<file path="config.mk">
export PLATFORM = asap7
export DESIGN_NAME = simon_game_param
export DESIGN_NICKNAME = d
export VERILOG_FILES = /design/src/rtl/simon_game_param.sv
export SDC_FILE = /design/constraint.sdc
export NUM_CORES = 1
export LEC_CHECK = 0
export ABC_CLOCK_PERIOD_IN_PS = 460
export BUFFER_PORTS_ARGS = -buffer_cell BUFx2_ASAP7_75t_R
export CORE_MARGIN = 1
export CORE_UTILIZATION = 64
export CORNER = BC
export DETAILED_ROUTE_END_ITERATION = 16
export GPL_TIMING_DRIVEN = 0
export PLACE_DENSITY_LB_ADDON = 0.25
export SLEW_MARGIN = 30
export SYNTH_ARGS = -nofsm -noshare
export SYNTH_HDL_FRONTEND = slang
export SYNTH_SLANG_ARGS = --single-unit
</file>
<file path="constraint.sdc">
# times in ps, capacitances in fF
create_clock -name pclk -period 460 [get_ports pclk]
set_input_delay 92 -clock pclk [delete_from_list [all_inputs] [get_ports pclk]]
set_output_delay 92 -clock pclk [all_outputs]
set_load 5 [all_outputs]
</file>
<file path="src/rtl/simon_game_param.sv">
// Parametrised Simon memory game core stepped by the debounced user clock (pclk).
// Optional one-strike tolerance is built when SIMON_STRIKE_EN is defined.
module simon_game_param #(
  parameter int unsigned WIDTH = 4,
  parameter int unsigned DEPTH = 64,
  localparam int unsigned CNT_W = $clog2(DEPTH + 1)
) (
  input  logic             pclk,
  input  logic             rst,
  input  logic [1:0]       level,
  input  logic [WIDTH-1:0] pattern,
  output logic [WIDTH-1:0] pattern_leds,
  output logic [2:0]       mode_leds,
  output logic [CNT_W-1:0] score,
  output logic             strike
);

  localparam int unsigned AW = $clog2(DEPTH);

  typedef enum logic [2:0] {
    StInput,
    StPlayback,
    StRepeat,
    StDone,
    StWin
  } state_e;

  logic [WIDTH-1:0] mem [DEPTH];
  state_e           state_q;
  logic [CNT_W-1:0] len_q;
  logic [CNT_W-1:0] score_q;
  logic [AW-1:0]    idx_q;
  logic [1:0]       lvl_q;

  logic [CNT_W-1:0] last;
  logic             at_last;
  logic [WIDTH-1:0] cur;
  logic [WIDTH-1:0] prev;
  logic             one_hot;
  logic             valid;

  assign last    = len_q - CNT_W'(1);
  assign at_last = (CNT_W'(idx_q) == last);
  assign cur     = mem[idx_q];
  assign prev    = mem[AW'(last)];
  assign one_hot = $onehot(pattern);

  // Level 3 deliberately behaves like level 1.
  always_comb begin
    valid = 1'b0;
    case (lvl_q)
      2'd0:    valid = 1'b1;
      2'd2:    valid = one_hot && ((len_q == '0) || (pattern != prev));
      default: valid = one_hot;
    endcase
  end

`ifdef SIMON_STRIKE_EN
  logic strike_q;
  assign strike = strike_q;
`else
  assign strike = 1'b0;
`endif

  always_ff @(posedge pclk) begin
    if (rst) begin
      state_q <= StInput;
      len_q   <= '0;
      idx_q   <= '0;
      score_q <= '0;
      lvl_q   <= level;
`ifdef SIMON_STRIKE_EN
      strike_q <= 1'b0;
`endif
    end else begin
      case (state_q)
        StInput: begin
          if (valid) begin
            mem[AW'(len_q)] <= pattern;
            len_q           <= len_q + CNT_W'(1);
            idx_q           <= '0;
            state_q         <= StPlayback;
          end
        end
        StPlayback: begin
          if (at_last) begin
            idx_q   <= '0;
            state_q <= StRepeat;
          end else begin
            idx_q <= idx_q + AW'(1);
          end
        end
        StRepeat: begin
          if (pattern == cur) begin
            if (at_last) begin
              score_q <= len_q;
              idx_q   <= '0;
              state_q <= (len_q == CNT_W'(DEPTH)) ? StWin : StInput;
            end else begin
              idx_q <= idx_q + AW'(1);
            end
          end else begin
            idx_q <= '0;
`ifdef SIMON_STRIKE_EN
            // First miss replays the sequence; a second miss ends the game.
            if (!strike_q) begin
              strike_q <= 1'b1;
              state_q  <= StPlayback;
            end else begin
              state_q <= StDone;
            end
`else
            state_q <= StDone;
`endif
          end
        end
        StDone, StWin: begin
          idx_q <= at_last ? '0 : idx_q + AW'(1);
        end
        default: state_q <= StInput;
      endcase
    end
  end

  always_comb begin
    mode_leds = 3'b000;
    case (state_q)
      StInput:    mode_leds = 3'b001;
      StPlayback: mode_leds = 3'b010;
      StRepeat:   mode_leds = 3'b100;
      StDone:     mode_leds = 3'b111;
      StWin:      mode_leds = 3'b110;
      default:    mode_leds = 3'b000;
    endcase
  end

  assign pattern_leds = ((state_q == StInput) || (state_q == StRepeat)) ? pattern : cur;
  assign score        = score_q;

endmodule

</file>
# == Word-level counts from Yosys, hierarchy flattened ==
# Memories as Yosys holds them, arrays and structs flattened. A register that Yosys moved wholly into a read port is not among the register bits.
# Cells that the tools add are included.
# totals
regBits,25
mem_bits_rw,256
mem_count,1
# mem_list
memory,words,width,rd,rd_clocked_by_memory_dff,write_ports,line,source
mem,64,4,2,1,1,28,logic [WIDTH-1:0] mem [DEPTH];
# op_classes
add_sub_neg,6
n_eq_ne,13
mux,19
bitwise_logic,1
n_reduce_logical,13
# ops
cell,n
$mux W6,5
$pmux W6 S3,1
$mux W3,5
$pmux W3 S5,1
$pmux W3 S4,1
$add A7 B1 Y7 const B,1
$eq A6 B7 Y1,1
$eq A7 B7 Y1 const B,1
$logic_not A7 Y1,1
$sub A7 B1 Y7 const B,1
$add A6 B1 Y6 const B,1
$eq A3 B1 Y1 const B,2
$eq A3 B2 Y1 const B,2
$add A1 B1 Y2,2
$eq A4 B4 Y1,1
$mux W1,4
$mux W4,1
$ne A2 B2 Y1 const B,2
$ne A4 B4 Y1,1
$reduce_and A2 Y1,2
$reduce_and A4 Y1,1
$add A2 B2 Y3,1
$eq A3 B3 Y1 const B,1
$logic_not A3 Y1,1
11 further kinds,12

# == Depth between registers and ports, before layout ==
# Gate-level depths: netlist of the first run.
# An unclocked memory read counts as a cell.
# depth
word_depth,10
ltp_mapped,17

# == Worst setup path before layout of the first run ==
# OpenSTA, ideal clock, no wires.
# synth_path
kind,register -> register
start,reg (tool-made name)
end,reg (tool-made name)
setup_ps,15.4
t_arrival_ps,349.1
t_required_ps,444.6
slack_ps,95.5
path_stages_with_launch,17
path_buffers,5
synth_period_minus_slack_ps,364.5
path_cell_list,DFFHQNx1 -> BUFx6f -> INVx3 -> BUFx3 -> BUFx3 -> NAND2x1 -> OA211x2 -> OR4x1 -> OAI22x1 -> OA31x2 -> XNOR2x2 -> OR4x1 -> BUFx3 -> OAI21x1 -> BUFx3 -> AND4x1 -> OA31x2

==> run summary, run 1 <==
Status = finished clean
Layout area overhead = 6.28%
Gpl congestion = 0.871
CP max FO = 10
Largest net degree at the start of global routing = 13
Worst-Margin Slew = 73.9 ps
Die W = 22.0 um
CP max stage delay = 41 ps
Setup violators final = 0
Grt ovf = 0
Crit path DAT = 366 ps
Seq pwr share = 32.9%
CP Cell Sequence = BUFx6f -> INVx4 -> AND2x4 -> BUFx4f -> OA211x2 -> OR5x1 -> AO33x2 -> AO21x1 -> OA21x2 -> BUFx2
RR Startpoint = len_q[0]
DR iter-0 viols = 833
Power Dens Cells = 12000 mW/mm2
PortBufs = 18
Top_reg_cell synth = DFFHQNx1
Max_cap viols = 0
Post-Syn Area = 257 um2
Post-synth top area share = 32.6%
First-pass GRT wire length = 12000 um
Logic pwr share = 38.2%
Synth warn = 1
Worst slew margin = 76.9%
Most frequent cells in the layout = 287 x DFFHQNx1, 267 x NAND2x1, 234 x AO21x1, 186 x INVx1, 171 x BUFx2
R2R Path End = mem[63][3]
Top post-synthesis cells by area = DFFHQNx1 33%, NAND2x1 9.1%, AO21x1 8.0%, OA211x2 7.5%, NOR2x1 5.6%
Hold Path Sink = lvl_q[0]
Slew Limit Fails = 0
Clock Pin Slew Worst Setup and Hold Paths = 12 ps
Hold Path Depth = 2
Maximum clock frequency = 2.18 GHz
Setup Skew = 6.97 ps
DIE HEIGHT = 22.0 um
Placed Instances = 2319
Clock Tree Buf Depth = 3
Fraction of registers with async set/reset = 0%
Switching power = 1.16 mW
Total leakage power = 185 nW
Design Power = 3.26 mW
Hold Crit Class = primary input to flip-flop
Nets = 2217
Data required time at the worst endpoint = 368 ps
Final core occ = 69.4%
CTS sink cnt = 287
Core area = 394 um2
Sw frac = 35.4%
Most common cell after layout, fill and taps aside = DFFHQNx1
Hold Startpoint = level[0]
RSZ-0062 raised after global routing = no
Total GRT Usage = 21.1%
Int Power = 2.11 mW
FILL cells = 2102
DR DRC count = 0
CP startpoint kind = flip-flop
Clk pwr share = 28.9%
R2r setup slk = 13 ps
Mapped Cells = 2155
Final hold violation count = 0
Clock root cell = BUFx4
Max IR drop VDD = 0.00568 V
Routed wire length = 8750 um
Post-DR wirelength/cell = 3.67 um
Non-Filler Instances = 2381
Top Ports = 23
Setup_tns = 0 ps
Seq/Total Area, Yosys = 32.6%
Placed Area = 263 um2
Detailed Place HPWL = 6380 um
Cell row count = 73
Initial Util = 65.3%
Yosys reg bits = 287
CP max stage cell = DFFHQNx1
Worst skew pair latency = 77 ps
Syn nets = 2163
Number of global-route vias before repair = 19014
FF-to-FF path depth = 14
N_diodes = 0
Share of post-route cells with drive strength above 1 = 31.6%
Vias per inst = 9.36
Die outline area = 486 um2
Crit path capture type = output pin
DR vias = 22277
First-pass iteration count of the detailed router = 4
Unique masters post-synth = 44
WS Path Type = flip-flop to output pin
Fin crit period = 458 ps
Post-layout instance area = 273 um2
TritonCTS clock tree = built
H-tree Lvls = 2
Syn avg cell area = 0.119 um2
DRT antenna net count = 0
Period utilisation layout = 99.5%
CTS Buf Count = 35
Cell taking the most area after synthesis = DFFHQNx1
==> state kept, by name (all words and copies together) (netlist names), named ones only <==
name     count
state_q      3
len_q        7
idx_q        6
score        7
mem        256
lvl_q        2
==> power groups by stage <==
stage	clock [mW]	sequential [mW]	combinational, mW
2_1_floorplan	0	1.09	0.965
3_3_place_gp	0	1.10	1.18
3_5_place_dp	0	1.10	1.19
4_1_cts	0.933	1.07	1.20
5_1_grt	0.963	1.08	1.24
6_report	0.943	1.08	1.25
==> cell type report <==
cell class / instances / area, um2 / share of cell area (%)
clock inverter: 4 / 0.321 / 0.117
inverter: 189 / 8.37 / 3.06
tie: 1 / 0.0437 / 0.0160
multi-input combinational: 1478 / 149 / 54.6
timing repair buffer: 18 / 1.31 / 0.480
clock buffer: 59 / 10.0 / 3.67
sequential: 287 / 83.7 / 30.6
tap: 146 / 4.26 / 1.56
buffer: 199 / 16.1 / 5.89
==> worst max path at each step <==
stage / from / end / depth (start not counted)
2_1_floorplan: flip-flop / flip-flop / 16
3_3_place_gp: len_q[0] / mem[6][0] / 15
3_5_place_dp: len_q[0] / mem[6][3] / 15
4_1_cts: flip-flop / pattern_leds[2] / 10
5_1_grt: flip-flop / pattern_leds[2] / 10
6_report: flip-flop / pattern_leds[2] / 10
==> worst max-delay path: cells and delay by family, from the launching register on <==
| kind | cells | cell delay, ps |
|---|---|---|
| AOI/OAI and AO/OA | 4 | 109 |
| buffers and inverters | 4 | 73 |
| and+or+nand+nor | 2 | 56 |
| DFF | 1 | 41 |
==> layer usage <==
layer / vias to the layer above / wire length (um) / track usage, %
M7: - / 26 / 0.396
M6: 18 / 147 / 1.73
M5: 95 / 643 / 9.29
M4: 609 / 1780 / 12.0
M3: 2732 / 3750 / 38.9
M2: 11341 / 2400 / 42.8
M1: 7482 / - / -
==> synth_stat cells (22+ instances only) <==
cell type and count:
OA211x2 166, OR3x1 96, DFFHQNx1 287, AND3x1 68, OR4x1 25, OA21x2 101
BUFx3 32, NOR2x1 164, AND2x2 91, BUFx2 153, AO21x1 234, AO221x1 22
AOI21x1 85, INVx1 186, AND4x1 24, NAND2x1 267
==> cells by family after synthesis <==
logic type,Yosys count,share of synthesized area (%)
other,1,0.0170
AOI/OAI and AO/OA,671,28.4
and+or+nand+nor,785,28.1
xor gates and xnor gates,22,1.40
buffers and inverters,389,9.49
DFF,287,32.6
==> what timing repair did <==
action | 4_1_cts | 5_1_grt
setup endpoints to repair | 1 | 3
gates cloned | 0 | 0
setup buffers | 0 | 0
resized for setup | 2 | 7
hold buffers | 0 | 0
==> stage by stage <==
| stage | setup WS, ps | hold slack, ps |
|---|---|---|
| final | 2.14 | 28.5 |
| after global routing | 0.626 | 25.5 |
| after CTS | 2.41 | 27.0 |
| after detailed placement | 31.2 | 39.6 |
| after global placement | 33.2 | 38.6 |
| after floorplan | 95.5 | 36.7 |
(Power assumes the default switching activity.)
==> inputs of run 2 (changes only) <==
- CTS_CLUSTER_SIZE: default -> 40
- PLACE_DENSITY: default -> 0.84
- PLACE_DENSITY_LB_ADDON: 0.25 -> default
- RECOVER_POWER: default -> 25
==> run summary, run 2 (synthesis results as in run 1) <==
Status = finished clean
Logic pwr share = 38.6%
Worst-Margin Slew = 74.0 ps
Worst skew pair latency = 78 ps
Setup Skew = 6.71 ps
Initial Util = 65.3%
Int Power = 2.06 mW
H-tree Lvls = 2
N_diodes = 0
RSZ-0062 raised after global routing = no
Total GRT Usage = 20.8%
Vias per inst = 9.36
Crit path DAT = 365 ps
Maximum clock frequency = 2.19 GHz
CP max FO = 10
Max IR drop VDD = 0.00480 V
Hold Crit Class = primary input to flip-flop
Post-DR wirelength/cell = 3.63 um
Nets = 2218
Largest register FFs = 256
Max_cap viols = 0
Largest net degree at the start of global routing = 13
Total leakage power = 184 nW
WS Path Type = flip-flop to output pin
Layout area overhead = 5.95%
Final hold violation count = 0
CTS sink cnt = 287
Switching power = 1.14 mW
CP startpoint kind = flip-flop
Fin crit period = 457 ps
Number of global-route vias before repair = 18939
Top reg by flops = mem
Slew Limit Fails = 0
Data required time at the worst endpoint = 368 ps
Worst slew margin = 76.9%
DR DRC count = 0
DIE HEIGHT = 22.0 um
Sw frac = 35.7%
First-pass GRT wire length = 11800 um
Share of post-route cells with drive strength above 1 = 31.6%
Detailed Place HPWL = 6330 um
Post-CTS Hold Buffers = 0
DR vias = 22306
Top Ports = 23
Design Power = 3.21 mW
Routed wl M3 = 3690 um
Clock root cell = BUFx4
Grt ovf = 0
M2 WL = 2350 um
Clk pwr share = 27.8%
Cell row count = 73
Setup violators final = 0
Setup_tns = 0 ps
DR iter-0 viols = 771
PortBufs = 18
Routed wire length = 8650 um
M4 wire length = 1840 um
Period utilisation layout = 99.3%
Most common cell after layout, fill and taps aside = DFFHQNx1
Clock Pin Slew Worst Setup and Hold Paths = 13 ps
TritonCTS clock tree = built
Die W = 22.0 um
DRT antenna net count = 0
Gpl congestion = 0.863
Crit path capture type = output pin
First-pass iteration count of the detailed router = 5
Power Dens Cells = 11800 mW/mm2
Post-CTS Setup Inserts = 0
Die outline area = 486 um2
Most frequent cells in the layout = 287 x DFFHQNx1, 267 x NAND2x1, 233 x AO21x1, 186 x INVx1, 181 x BUFx2
Core area = 394 um2
Clock Tree Buf Depth = 3
CTS Buf Count = 35
Seq pwr share = 33.5%
-- run 2: changes by cell type in the layout (fill, tap and decap cells not counted) --
| cell | previous run | this run |
|---|---|---|
| AO21x2 | 0 | 1 |
| AO21x1 | 234 | 233 |
| BUFx12 | 8 | 5 |
| BUFx3 | 33 | 30 |
| BUFx8 | 31 | 30 |
| INVx3 | 5 | 4 |
| NOR3x1 | 3 | 5 |
| BUFx4f | 14 | 13 |
| NOR3x2 | 7 | 5 |
| BUFx2 | 171 | 181 |
-- run 2: layout make-up --
| class | instances | area [um2] |
|---|---|---|
| well taps | 146 | 4.26 |
| clock buffers | 60 | 9.46 |
| repair buffers | 18 | 1.31 |
| plain buffers | 200 | 16.1 |
| flip-flops and latches | 287 | 83.7 |
| tie cells | 1 | 0.0437 |
| fillers | 2061 | 122 |
| multi-input cells | 1478 | 149 |
| inverters | 189 | 8.37 |
| clock inverters | 3 | 0.248 |
-- run 2: critical path, cell delays in order, from the launching register on --
cell and delay [ps]:
DFFHQNx1 37, BUFx6f 17, BUFx6f 17, BUFx2 31, OA211x2 33, AO21x1 18
AO221x1 25, OAI22x1 15, OA31x2 30, NOR2x1 9, AO21x1 17, BUFx2 19
-- run 2: path summary, 6_finish.rpt --
kind / end / slack (ps) / start / cells after the start
worst min register to register: mem[45][0] / 40 / mem[45][0] / 1
worst min-delay path: lvl_q[1] / 27 / level[1] / 2
worst max-delay path: pattern_leds[0] / 3 / flip-flop / 11
worst max register to register: mem[7][0] / 6 / len_q[0] / 14
-- run 2: power groups by stage --
stage          Sequential [mW]  Combinational, mW  Clock [mW]
2_1_floorplan             1.09              0.965           0
3_3_place_gp              1.10               1.18           0
3_5_place_dp              1.10               1.19           0
4_1_cts                   1.07               1.19       0.884
5_1_grt                   1.08               1.24       0.916
6_report                  1.08               1.24       0.893
-- run 2: what timing repair did --
item,CTS,global route
pin swaps,0,1
cloned,0,0
resized for setup,1,10
setup endpoints to repair,1,4
-- run 2: metrics by stage --
| stage | hold slack [ps] | cell area (um2) | util, % | setup WS (ps) | instances |
|---|---|---|---|---|---|
| finish | 26.8 | 272 | 69.1 | 3.10 | 2382 |
| global route | 23.4 | 272 | 69.1 | 2.20 | 2382 |
| CTS | 27.2 | 272 | 69.2 | 0.838 | 2382 |
| detailed placement | 39.1 | 263 | 66.7 | 29.8 | 2319 |
| global placement | 38.6 | 263 | 66.7 | 33.7 | 2319 |
| floorplan | 36.7 | 257 | - | 95.5 | 2155 |
-- run 2: per-layer routing --
metal	part of all wire [%]	vias to the layer above	global-route usage [%]
M1	-	7485	-
M6	1.2	16	0.826
M4	21	592	11.8
M5	7.3	99	8.65
M7	0.38	-	0.594
M2	27	11210	42.7
M3	43	2904	39.0
==> inputs of run 3 (changes only) <==
- BUFFER_PORTS_ARGS: -buffer_cell BUFx2_ASAP7_75t_R -> default
- DONT_BUFFER_PORTS: default -> 1
- MAX_ROUTING_LAYER: default -> M5
- PLACE_DENSITY: 0.84 -> 0.83
==> run summary, run 3 (synthesis results as in run 1) <==
Slew Limit Fails = 0
RR Startpoint = len_q[0]
Switching power = 1.14 mW
Vias per inst = 9.54
DR iter-0 viols = 809
DR vias = 22525
Total leakage power = 181 nW
Most common cell after layout, fill and taps aside = DFFHQNx1
Post-CTS Hold Buffers = 0
Post-CTS Setup Inserts = 0
Clock root cell = BUFx4
Hold Path Depth = 1
Int Power = 1.96 mW
Cts repair resizes = 0
R2R Path End = mem[15][3]
Max IR drop VDD = 0.00345 V
M2 WL = 2360 um
CP Cell Sequence = BUFx6f -> INVx3 -> BUFx3 -> BUFx2 -> OA211x2 -> OR4x1 -> OA211x2 -> AO21x1 -> OA21x2
CP max stage cell = DFFHQNx1
Nets = 2200
TritonCTS clock tree = built
Clock Tree Buf Depth = 3
Worst skew pair latency = 79 ps
Hold Path Sink = lvl_q[0]
CTS Buf Count = 35
Routed wl M3 = 3960 um
N_diodes = 0
Gpl congestion = 0.872
Hold Crit Class = primary input to flip-flop
Max_cap viols = 0
Status = finished clean
FF-to-FF path depth = 14
Crit path DAT = 367 ps
CP max stage delay = 38 ps
M4 wire length = 1960 um
Largest register FFs = 256
Fin crit period = 459 ps
Placed Area = 261 um2
Crit path top cell by count = OA211x2
R2r setup slk = 4 ps
First-pass iteration count of the detailed router = 5
Hold Startpoint = level[0]
Period utilisation layout = 99.8%
CP startpoint kind = flip-flop
Non-Filler Instances = 2360
Top Ports = 23
Worst slew margin = 74.1%
Worst-Margin Slew = 83.0 ps
Post-layout instance area = 269 um2
First-pass GRT wire length = 12200 um
CTS sink cnt = 287
Most frequent cells in the layout = 287 x DFFHQNx1, 267 x NAND2x1, 234 x AO21x1, 186 x INVx1, 167 x BUFx2
Largest net degree at the start of global routing = 12
WS Path Type = flip-flop to output pin
Routed wire length = 8940 um
DR DRC count = 0
Seq pwr share = 34.6%
Crit path capture type = output pin
Total GRT Usage = 28.1%
Power Dens Cells = 11500 mW/mm2
CP max FO = 10
Core area = 394 um2
Die outline area = 486 um2
Initial Util = 65.3%
Setup_tns = 0 ps
RSZ-0062 raised after global routing = no
Setup violators final = 0
Maximum clock frequency = 2.18 GHz
Grt ovf = 0
Placed Instances = 2301
Die W = 22.0 um
Final hold violation count = 0
Data required time at the worst endpoint = 368 ps
Layout area overhead = 4.83%
Cell row count = 73
Post-DR wirelength/cell = 3.79 um
Share of post-route cells with drive strength above 1 = 30.9%
PortBufs = 0
Logic pwr share = 39.9%
Clk pwr share = 25.5%
DIE HEIGHT = 22.0 um
Number of global-route vias before repair = 18833
Setup Skew = 5.86 ps
Clock Pin Slew Worst Setup and Hold Paths = 11 ps
Detailed Place HPWL = 6390 um
H-tree Lvls = 2
DRT antenna net count = 0
Top reg by flops = mem
Sw frac = 36.7%
run 3: power by group through the flow:
stage | clock network [mW] | logic, mW | registers, mW
after floorplan | 0 | 0.965 | 1.09
after global placement | 0 | 1.17 | 1.10
after detailed placement | 0 | 1.18 | 1.10
after CTS | 0.777 | 1.18 | 1.07
after global routing | 0.810 | 1.23 | 1.08
final | 0.792 | 1.24 | 1.07
run 3: per-layer routing:
metal  GRT usage (%)  vias to the layer above  share of wire, %
M1                 -                     7445                 -
M2              44.5                    11567                26
M3              41.7                     2858                44
M4              11.3                      655                22
M5              8.78                        0               7.5
M6                 -                        0                 0
M7                 -                        -                 0
run 3: worst max-delay path by stage:
stage	from	end	slack [ps]	depth (start not counted)
floorplan	flip-flop	flip-flop	96	16
global placement	len_q[0]	mem[34][3]	25	15
detailed placement	len_q[0]	mem[34][3]	22	15
CTS	flip-flop	pattern_leds[2]	11	8
global route	flip-flop	pattern_leds[2]	1	9
finish	flip-flop	pattern_leds[2]	0.7	9
run 3: worst max-delay path: cells and delay by family (launching register included):
kind | cells | cell delay [ps]
buffers and inverters | 4 | 91
and+or+nand+nor | 1 | 30
DFF | 1 | 38
AOI/OAI and AO/OA | 4 | 114
run 3: area by class of cell:
type                            instances  area [um2]
Buffer                                200        16.0
Sequential cell                       287        83.7
Clock inverter                          1      0.0729
Clock buffer                           58        8.19
Tap cell                              146        4.26
Fill cell                            2166         124
Multi-Input combinational cell       1478         149
Tie cell                                1      0.0437
Inverter                              189        8.37
run 3: per-stage QoR:
step                worst slack, ps  util, %  hold slack (ps)  total power [mW]
floorplan                      95.5        -             36.7              2.06
finish                        0.734     68.4             15.9              3.10
detailed placement             21.9     66.3             38.2              2.28
global route                   1.28     68.4             14.3              3.11
global placement               25.5     66.3             37.5              2.27
CTS                            11.4     68.4             16.5              3.03
